[src/rtl/gpio_pkg.sv]
// Shared GPIO constants and helpers for the debounced general-purpose inputs.
package gpio_pkg;

    localparam int GPI_WIDTH            = 4;
    localparam int GPI_DEBOUNCE_DEFAULT = 480000;

    // Counter width able to hold DEBOUNCE_CYCLES-1; never narrower than one bit.
    function automatic int cnt_width(input int cycles);
        return (cycles > 2) ? $clog2(cycles) : 1;
    endfunction

endpackage

[src/rtl/debounce_bit.sv]
// Single-bit two-flop synchroniser, stability counter and stable register.
// Edge pulses are built only when GPI_DEBOUNCE_EDGE_EN is defined; otherwise tied to 0.
module debounce_bit
    import gpio_pkg::*;
#(
    parameter int DEBOUNCE_CYCLES = GPI_DEBOUNCE_DEFAULT
) (
    input  logic clk,
    input  logic rst,
    input  logic raw,
    output logic level,
    output logic rise,
    output logic fall
);

    localparam int             CW      = cnt_width(DEBOUNCE_CYCLES);
    localparam logic [CW-1:0]  CNT_MAX = CW'(DEBOUNCE_CYCLES - 1);

    logic          sync1_q, sync1_d;
    logic          sync2_q, sync2_d;
    logic          stable_q, stable_d;
    logic [CW-1:0] cnt_q, cnt_d;
    logic          flip;

    always_comb begin
        sync1_d  = raw;
        sync2_d  = sync1_q;
        stable_d = stable_q;
        cnt_d    = '0;
        flip     = 1'b0;
        // Any sample matching the stable level leaves cnt_d at zero, so bounces restart the window.
        if (sync2_q != stable_q) begin
            if (cnt_q == CNT_MAX) begin
                stable_d = sync2_q;
                flip     = 1'b1;
            end else begin
                cnt_d = cnt_q + CW'(1);
            end
        end
    end

    always_ff @(posedge clk) begin
        if (rst) begin
            sync1_q  <= 1'b0;
            sync2_q  <= 1'b0;
            stable_q <= 1'b0;
            cnt_q    <= '0;
        end else begin
            sync1_q  <= sync1_d;
            sync2_q  <= sync2_d;
            stable_q <= stable_d;
            cnt_q    <= cnt_d;
        end
    end

    assign level = stable_q;

`ifdef GPI_DEBOUNCE_EDGE_EN
    logic rise_q, rise_d;
    logic fall_q, fall_d;

    always_comb begin
        rise_d = flip & sync2_q;
        fall_d = flip & ~sync2_q;
    end

    always_ff @(posedge clk) begin
        if (rst) begin
            rise_q <= 1'b0;
            fall_q <= 1'b0;
        end else begin
            rise_q <= rise_d;
            fall_q <= fall_d;
        end
    end

    assign rise = rise_q;
    assign fall = fall_q;
`else
    logic unused_flip;
    assign unused_flip = flip;
    assign rise        = 1'b0;
    assign fall        = 1'b0;
`endif

endmodule

[src/rtl/gpi_debounce.sv]
// Debounced, synchronised general-purpose inputs: one debounce_bit per pin.
// Edge pulse outputs are live only when GPI_DEBOUNCE_EDGE_EN is defined.
module gpi_debounce
    import gpio_pkg::*;
#(
    parameter int WIDTH           = GPI_WIDTH,
    parameter int DEBOUNCE_CYCLES = GPI_DEBOUNCE_DEFAULT
) (
    input  logic             clk,
    input  logic             rst,
    input  logic [WIDTH-1:0] gpi_raw,
    output logic [WIDTH-1:0] gpi_out,
    output logic [WIDTH-1:0] gpi_rise,
    output logic [WIDTH-1:0] gpi_fall,
    output logic             gpi_changed
);

    for (genvar i = 0; i < WIDTH; i++) begin : g_bit
        debounce_bit #(
            .DEBOUNCE_CYCLES(DEBOUNCE_CYCLES)
        ) u_bit (
            .clk  (clk),
            .rst  (rst),
            .raw  (gpi_raw[i]),
            .level(gpi_out[i]),
            .rise (gpi_rise[i]),
            .fall (gpi_fall[i])
        );
    end

    assign gpi_changed = |{gpi_rise, gpi_fall};

endmodule

[config.mk]
export PLATFORM = ihp-sg13g2
export DESIGN_NAME = gpi_debounce
export DESIGN_NICKNAME = d
export VERILOG_FILES = /design/src/rtl/gpio_pkg.sv /design/src/rtl/debounce_bit.sv /design/src/rtl/gpi_debounce.sv
export SDC_FILE = /design/constraint.sdc
export NUM_CORES = 1
export LEC_CHECK = 0
export ABC_CLOCK_PERIOD_IN_PS = 1200
export BUFFER_PORTS_ARGS = -buffer_cell sg13g2_buf_2
export CORE_MARGIN = 20
export CORE_UTILIZATION = 31
export CTS_CLUSTER_SIZE = 8
export DETAILED_ROUTE_END_ITERATION = 8
export PLACE_DENSITY = 0.45
export REMOVE_ABC_BUFFERS = 1
export SLEW_MARGIN = 20
export SYNTH_ARGS = -nofsm -noshare
export SYNTH_HDL_FRONTEND = slang
export SYNTH_SLANG_ARGS = --single-unit
[constraint.sdc]
create_clock -name clk -period 1.2 [get_ports clk]
set_input_delay 0 -clock clk [delete_from_list [all_inputs] [get_ports clk]]
set_output_delay 0 -clock clk [all_outputs]
set_load 0.01 [all_outputs]
# Word-level counts from Yosys, hierarchy flattened
# Cells that the tools add are included.
# Widths: inputs -> output; s select.
dict set report totals {
  ff_bits 88
  wordCells 40
}
dict set report op_classes {
  addsub 4
  n_eq_ne 8
  n_bitwise 4
  reduce_logical 8
}
# operator n
set op_table {}
lappend op_table {{$add 19x1->19 const B} 4}
lappend op_table {{$eq 19x19->1 const B} 4}
lappend op_table {{$reduce_or 3->1} 4}
lappend op_table {{$reduce_and 2->1} 4}
lappend op_table {{$ne 1x1->1} 4}
lappend op_table {{$not 1->1} 4}

# Longest topological paths before layout
# Gate-level depths: netlist of run 1.
dict set report logic_depth {
  ltp_word 3
  mapped_depth 9
  depth_no_buf 5
}

# Hierarchy
# From an unflattened synthesis of run 1, not the netlist that was laid out.
dict set report hier_totals {
  hier_cells 431
  hier_area_um2 8085.0
}
# module instances cells_per_inst area_each_um2
set by_module_without_submodules {}
lappend by_module_without_submodules {debounce_bit 4 107 2008.5}
lappend by_module_without_submodules {gpi_debounce 1 3 50.8}

# Worst setup path after synthesis of run 1
# No wires, ideal clock.
dict set report synth_timing {
  kind {register to register}
  from {register g_bit[0].u_bit.cnt_q[0]}
  to {register g_bit[0].u_bit.stable_q}
  setup_ns 0.124
  arrival_time_ns 1.145
  setup_slack_ns -0.069
  path_stages_with_launch 8
  path_buffers 2
  path_cell_list {dfrbpq_1 buf_8 nand4_1 buf_4 nor4_2 nand4_1 mux2_2 nor2b_1}
}
dict set report synth_via {
  elab_chain_cells 2
}
# element line
set synth_lines {}
lappend synth_lines {{start, declared} debounce_bit.sv:22} ;# logic [CW-1:0] cnt_q, cnt_d;
lappend synth_lines {{start signal, assigned} debounce_bit.sv:52} ;# cnt_q <= cnt_d;
lappend synth_lines {{$eq 19x19->1} debounce_bit.sv:33} ;# if (cnt_q == CNT_MAX) begin
lappend synth_lines {{$reduce_and 2->1 (no source line)} -}
lappend synth_lines {{end signal, assigned} debounce_bit.sv:51} ;# stable_q <= stable_d;
lappend synth_lines {{end, declared} debounce_bit.sv:21} ;# logic stable_q, stable_d;
# Every way passes these cells.
# A chain may end at the register's enable or synchronous reset.

# Worst setup path in the final report of run 1
dict set report layout_timing {
  from {register g_bit[3].u_bit.cnt_q[2]}
  to {register g_bit[3].u_bit.stable_q}
}
dict set report layout_via {
  elab_chain_cells 2
}
# element line
set layout_lines {}
lappend layout_lines {{start, declared} debounce_bit.sv:22}
lappend layout_lines {{start signal, assigned} debounce_bit.sv:52}
lappend layout_lines {{$eq 19x19->1} debounce_bit.sv:33}
lappend layout_lines {{$reduce_and 2->1 (no source line)} -}
lappend layout_lines {{end signal, assigned} debounce_bit.sv:51}
lappend layout_lines {{end, declared} debounce_bit.sv:21}
# Every way passes these cells.

==> results of run 1 <==
## logic make-up after synthesis
kind of cell              share of synthesized area, %
AOI/OAI and AO/OA                                 2.98
xor gates and xnor gates                          11.4
buffers and inverters                             5.06
DFF                                               53.7
muxes                                            0.927
other                                            0.181
and+or+nand+nor                                   25.7
## layer usage
metal / up-vias / share of wire [%]
Metal1: 1808 / -
Metal2: 1288 / 56
Metal3: 10 / 44
Metal4: 0 / 0.24
Metal5: - / 0
## final cells by class
type	count	area [µm²]	share of cell area, %
flip-flops and latches	88	4320	43.4
multi-input cells	319	3330	33.4
clock buffers	17	749	7.52
repair buffers	79	738	7.41
tie cells	97	704	7.07
inverters	15	81.6	0.820
clock inverters	8	43.5	0.437
## cell usage in the layout (no fill, tap or decap), types with 10 or more instances in the layout
cell type  Yosys  layout
a21oi_1       15      15
and2_1        10      10
buf_1         28      47
buf_16         0      16
buf_2          5      20
dfrbpq_1      88      83
inv_1         15      23
nand2_1       26      23
nand3_1       21      21
nand4_1       26      26
nor2_1        71      71
nor2b_1       16      16
tiehi          1      88
xnor2_1       30      30
xor2_1        33      33
## per-stage QoR
stage          utilization, %  area (µm²)
3_3_place_gp             35.9        8910
5_1_grt                  40.1        9960
2_1_floorplan               -        8390
6_report                 40.1        9960
4_1_cts                  39.6        9840
3_5_place_dp             35.9        8910
## registers in the layout (all words and copies together), names as in the netlist
register	cells
g_bit.u_bit.level	4
g_bit.u_bit.sync1_q	4
g_bit.u_bit.cnt_q	76
g_bit.u_bit.sync2_q	4
## worst max-delay path by stage
stage	start	slack (ns)	endpoint	cells after the start
2_1_floorplan	g_bit[0].u_bit.cnt_q[0]	-0.11	g_bit[0].u_bit.level	5
3_3_place_gp	g_bit[0].u_bit.cnt_q[3]	0.05	g_bit[0].u_bit.cnt_q[17]	7
5_1_grt	g_bit[0].u_bit.cnt_q[3]	-0.05	g_bit[0].u_bit.cnt_q[18]	6
4_1_cts	g_bit[2].u_bit.cnt_q[3]	0.006	g_bit[2].u_bit.cnt_q[16]	5
3_5_place_dp	g_bit[2].u_bit.cnt_q[3]	0.02	g_bit[2].u_bit.cnt_q[16]	5
6_report	g_bit[3].u_bit.cnt_q[2]	0.07	g_bit[3].u_bit.level	6
## power groups by stage
stage	Combinational, W	Clock, W	Sequential (W)
final	0.000104	0.00294	0.00399
after global routing	0.000120	0.00316	0.00399
after CTS	0.000100	0.00304	0.00399
after detailed placement	0.0000844	0	0.00403
after global placement	0.0000845	0	0.00403
after floorplan	0.0000548	0	0.00403
## tightest hold or removal path, cell delays in order
cell	delay, ns
dlygate4sd3_1	0.36
buf_2	0.08
nor2b_1	0.06
## what timing repair did
item / in CTS / in global routing
hold buffers: 8 / 0
setup buffers: 0 / 9
resized for setup: 0 / 18
hold endpoints to repair: 6 / 0
setup endpoints to repair: 0 / 35
==> impl_metrics.py, run 1 <==
metrics = {
    "outcome": {
        "status": "finished with violations",
        "violations": "fanout limit",
    },
    "setup_path": {
        "timing.critical_path.buf_inv": 1,
        "cpLargestDelayFamily": "simple AND/OR/NAND/NOR gates",
        "crit_type": "register to register",
        "rrSetupSlack_ns": 0.07,
        "crit_path_start_kind": "register",
        "cp_max_fo": 3,
        "end_kind": "register",
        "cp_slowest_cell": "dfrbpq_2",
        "max_stage_delay_ns": 0.20,
        "reg2reg_to": "g_bit[3].u_bit.level",
        "cp.arrival_ns": 1.31,
        "rr_startpoint": "g_bit[3].u_bit.cnt_q[2]",
        "rr_worst_depth": 6,
        "required_ns": 1.38,
        "crit_chain": "nand4_1 > nor4_2 > nand3_1 > buf_4 > mux2_1 > nor2b_1",
    },
    "sta": {
        "timing.hold.ws_ns": 0.241,
        "hold_violations": 0,
        "drv_slew": 0,
        "fin_crit_sh_pct": 94.5,
        "fmax_ghz": 0.881,
        "setup_tns_ns": 0,
        "rsz0062_at_grt": "true",
        "setup_violations": 0,
        "worst_pin_slew_ns": 0.215,
        "max-slew-margin-rel_pct": 91.4,
        "postLayoutSetupSlackWorst_ns": 0.0654,
        "drv_fanout": 1,
        "fin_skew_ns": 0.00302,
        "fin_crit_ns": 1.13,
    },
    "die": {
        "start_util_pct": 32.3,
        "die-area_mm2": 0.0404,
        "ios": 19,
        "rows": 41,
        "core_mm2": 0.0248,
        "die_y_um": 201,
        "taps": 0,
        "dieWidth_um": 201,
    },
    "detailed_routing": {
        "via_per_inst": 4.99,
        "vias": 3106,
        "wl_per_cell_um": 17.7,
        "route.metal4.wl_um": 27,
        "metal3_length_um": 4800,
        "drt-metal2-wl_um": 6210,
        "drc": 0,
        "drt_pass1_iterations": 4,
        "antenna_left": 0,
        "drt_iter0_markers": 60,
        "wl_um": 11000,
    },
    "logic_synthesis": {
        "synth_area_per_cell_um2": 17.4,
        "yosys_warnings": 1,
        "synth_area_mm2": 0.00803,
        "synth.most_common_cell": "dfrbpq_1",
        "synth_area_leader_cell": "dfrbpq_1",
        "synth_commonest_cells": "dfrbpq_1 (88), nor2_1 (71), xor2_1 (33)",
        "seq_area_frac_synth_pct": 53.7,
        "yosys_most_used_dff": "dfrbpq_1",
        "synth.distinct_cells": 32,
        "synthTopCellsByArea": "dfrbpq_1 (54%), nor2_1 (6.4%), xor2_1 (6.0%)",
        "syn_inst": 461,
        "ys_ff_latch": 88,
        "netlist.area_leader.share_pct": 53.7,
    },
    "global_routing": {
        "grt_use_metal2_pct": 9.73,
        "grtUsagemetal4_pct": 0,
        "antenna_found_initial": 0,
        "use_metal3_pct": 6.46,
        "grt_pass1_vias": 3303,
        "gr-max-usage-layer": "Metal2",
        "grt_max_degree": 17,
        "grt_pass1_wl_um": 18300,
        "grt-ovfl-total": 0,
        "track_usage_pct": 3.96,
    },
    "finish": {
        "final_layout_size_suffix_gt1_share_pct": 9.15,
        "nFillCells": 1578,
        "final_cells": 623,
        "finalNetCount": 623,
        "syn2layout_area_growth_pct": 24.1,
        "antenna_cells": 0,
    },
    "power_and_ir_drop": {
        "pwr-share-seq_pct": 56.7,
        "leakage_nw": 966,
        "pwr-share-clk_pct": 41.8,
        "finalPower_w": 0.00704,
        "ir_drop_mv": 4.68,
        "p_sw_share_pct": 14.1,
        "switchingPower_w": 0.000992,
        "p_int_w": 0.00604,
        "p_comb_share_pct": 1.5,
        "powerDensity_mw_per_mm2": 706,
    },
    "cts": {
        "cts_tree": "built",
        "htree_levels": 4,
        "clkSinkCount": 88,
        "cts_root_buffer": "buf_8",
        "cts_buffers": 17,
        "clkSlewWorstSetupHoldPaths_ns": 0.03,
        "clk_latency_ns": 0.30,
        "clockBufferDepth": 2,
    },
    "flow_run": {
        "maxCapViolations": 0,
    },
    "min_path": {
        "holdPathStages": 3,
        "hp-class": "input pin to register",
        "min_to": "g_bit[3].u_bit.sync1_q",
        "hp-start": "gpi_raw[3]",
    },
    "placement": {
        "place.port_buffers": 9,
        "place_inst": 581,
        "place.gp.congestion": 0.476,
        "post-place-ws_ns": 0.0235,
        "dp_hpwl_um": 8140,
    },
}
Power figures use the tool's default switching activity.
==> run 2: changes to the inputs <==
- ABC_AREA: unset -> 1
- PLACE_DENSITY: 0.45 -> 0.46
==> run 2 against run 1 <==
- combinational power rose by 16%
- critical endpoint is now g_bit[0].u_bit.cnt_q[18]
- register-to-register slack got worse by 0.31 ns
- count of clock-buffer cells in the layout did not move
- core utilization rose by 6.0 points
- the run ends with fanout limit, setup timing unresolved
- largest power group unchanged
- clock power barely moved
- synthesized cell count rose by 0.43%
==> impl_metrics.py, run 2 <==
metrics = {
    "outcome": {
        "status": "finished with violations",
        "violations": "fanout limit, setup timing",
    },
    "sta": {
        "fmax_ghz": 0.694,
        "timing.hold.ws_ns": 0.241,
        "drv_slew": 0,
        "rsz0062_at_grt": "true",
        "hold_violations": 0,
        "setup_violations": 62,
        "fin_skew_ns": 0.00819,
        "worst_pin_slew_ns": 0.193,
        "drv_fanout": 1,
        "fin_crit_ns": 1.44,
        "fin_crit_sh_pct": 120,
        "max-slew-margin-rel_pct": 92.3,
        "postLayoutSetupSlackWorst_ns": -0.241,
    },
    "power_and_ir_drop": {
        "powerDensity_mw_per_mm2": 659,
        "ir_drop_mv": 8.61,
        "leakage_nw": 830,
        "finalPower_w": 0.00706,
    },
    "logic_synthesis": {
        "synth.distinct_cells": 21,
        "syn_inst": 463,
        "seq_area_frac_synth_pct": 58.6,
        "synth_commonest_cells": "dfrbpq_1 (88), nor2_1 (87), inv_1 (74)",
        "synthXorXnorAreaFrac_pct": 0,
        "netlist.area_leader.share_pct": 58.6,
        "synth_area_mm2": 0.00736,
        "synthMuxAreaShare_pct": 0,
        "yosys_most_used_dff": "dfrbpq_1",
        "synth_area_per_cell_um2": 15.9,
        "yosys_warnings": 1,
        "synth_comb_area_leader": "simple AND/OR/NAND/NOR gates",
        "synth_compound_area_share_pct": 2.34,
        "synth-simple-area-share_pct": 31.6,
        "synthTopCellsByArea": "dfrbpq_1 (59%), nor3_1 (8.6%), nor2_1 (8.6%)",
        "synth_area_leader_cell": "dfrbpq_1",
        "synth.most_common_cell": "dfrbpq_1",
        "ys_ff_latch": 88,
    },
    "detailed_routing": {
        "drt_iter0_markers": 78,
        "wl_um": 11600,
        "wl_per_cell_um": 15.9,
        "drt_pass1_iterations": 4,
        "antenna_left": 0,
        "vias": 3362,
        "via_per_inst": 4.59,
        "drc": 0,
    },
    "setup_path": {
        "rr_startpoint": "g_bit[0].u_bit.cnt_q[1]",
        "reg2reg_to": "g_bit[0].u_bit.cnt_q[18]",
        "timing.critical_path.buf_inv": 1,
        "end_kind": "register",
        "rrSetupSlack_ns": -0.24,
        "cp.depth": 9,
        "cp.arrival_ns": 1.62,
        "crit_path_start_kind": "register",
        "cpLargestDelayFamily": "simple AND/OR/NAND/NOR gates",
        "cp_max_fo": 3,
        "crit_type": "register to register",
        "required_ns": 1.38,
        "rr_worst_depth": 9,
        "cp_slowest_cell": "dfrbpq_2",
        "cp-endpoint": "g_bit[0].u_bit.cnt_q[18]",
        "setup.worst_path.start": "g_bit[0].u_bit.cnt_q[1]",
        "crit_chain": "nand3_1 > nor3_2 > nand4_1 > nor3_2 > nand4_1 > buf_2 > nor3_2 > nand4_1 > a21oi_1",
        "max_stage_delay_ns": 0.19,
    },
    "global_routing": {
        "grt_pass1_wl_um": 19400,
        "grt-ovfl-total": 0,
        "antenna_found_initial": 0,
        "grt_max_degree": 17,
        "grt_pass1_vias": 3531,
        "track_usage_pct": 4.49,
    },
    "cts": {
        "clkSlewWorstSetupHoldPaths_ns": 0.03,
        "cts_tree": "built",
        "clkSinkCount": 88,
        "htree_levels": 4,
        "clk_latency_ns": 0.30,
        "cts_root_buffer": "buf_8",
        "cts_buffers": 17,
        "clockBufferDepth": 2,
    },
    "die": {
        "taps": 0,
        "core_mm2": 0.0232,
        "die-area_mm2": 0.0377,
        "dieWidth_um": 194,
        "die_y_um": 194,
        "ios": 19,
        "start_util_pct": 31.7,
        "rows": 40,
    },
    "min_path": {
        "hp-class": "input pin to register",
    },
    "finish": {
        "largest_reg_flops": 76,
        "final_layout_size_suffix_gt1_share_pct": 25.1,
        "finalNetCount": 732,
        "layout_common_cells": "buf_1 (119), tiehi (88), dfrbpq_1 (77)",
        "antenna_cells": 0,
        "final_common_cell": "buf_1",
        "syn2layout_area_growth_pct": 45.5,
        "nFillCells": 1437,
        "max_flop_register": "g_bit.u_bit.cnt_q",
    },
    "placement": {
        "place.gp.congestion": 0.463,
        "place.port_buffers": 9,
        "dp_hpwl_um": 7770,
    },
    "flow_run": {
        "maxCapViolations": 0,
    },
}
run 2: cell types whose count changed after synthesis, sizes merged, moves of 9 or more:
cell | before | now
nand4 | 26 | 14
nand2 | 27 | 38
buf | 37 | 18
and2 | 10 | 0
xor2 | 33 | 0
nor2b | 16 | 25
nor2 | 71 | 91
inv | 15 | 74
nand3 | 21 | 6
and4 | 10 | 1
nand2b | 9 | 0
xnor2 | 30 | 0
nor3 | 9 | 79
run 2: cell type report:
cell class,count,area [µm²],area share [%]
inverter,74,445,4.15
timing repair buffer,167,1530,14.3
tie,97,704,6.57
multi-input combinational,281,2910,27.2
sequential,88,4330,40.4
clock buffer,17,749,7.00
clock inverter,8,43.5,0.407
run 2: cells by family after synthesis:
group | count (synthesis)
simple gates | 262
buf+inv | 92
flops | 88
compound gates | 19
other cells | 2
run 2: worst min-delay path by stage:
stage	start	to	cells after the start
3_5_place_dp	gpi_raw[3]	g_bit[3].u_bit.sync1_q	2
4_1_cts	gpi_raw[2]	g_bit[2].u_bit.sync1_q	3
5_1_grt	gpi_raw[0]	g_bit[0].u_bit.sync1_q	3
3_3_place_gp	gpi_raw[3]	g_bit[3].u_bit.sync1_q	2
6_report	gpi_raw[2]	g_bit[2].u_bit.sync1_q	3
2_1_floorplan	rst	g_bit[0].u_bit.sync1_q	1
run 2: tightest hold or removal path, stage by stage:
cell	delay [ns]
dlygate4sd3_1	0.36
buf_2	0.08
nor2b_1	0.07
run 2: what timing repair did:
item,CTS,global route
endpoints found under the setup margin,65,79
pin swaps,23,29
gates resized for setup,82,58
setup buffers,65,48
hold buffers,7,0
cloned,0,0
hold endpoints to repair,7,0
run 2: power breakdown:
| part | internal (W) | switching, W | total [W] |
|---|---|---|---|
| Clock | 0.00201 | 0.000931 | 0.00295 |
| Sequential | 0.00399 | 0.00000477 | 0.00399 |
| Combinational | 0.0000488 | 0.0000723 | 0.000121 |
| Total | 0.00605 | 0.00101 | 0.00706 |
run 2: metal layers:
metal	vias up	part of all wire (%)	wire (µm)	GRT usage, %
Metal5	-	0	0	0
Metal4	0	0.46	54	0
Metal3	12	38	4410	6.67
Metal2	1359	62	7170	11.9
Metal1	1991	-	-	-
run 2: per-stage QoR:
stage | worst slack [ns] | TNS (ns) | instance area [µm²] | utilization, % | instances
floorplan | -0.261 | -7.80 | 7920 | - | 540
global placement | -0.249 | -9.00 | 8750 | 37.7 | 646
detailed placement | -0.248 | -9.49 | 8750 | 37.7 | 646
CTS | -0.256 | -8.21 | 10500 | 45.2 | 735
global route | -0.422 | -16.21 | 10700 | 46.1 | 732
finish | -0.241 | -6.44 | 10700 | 46.1 | 732
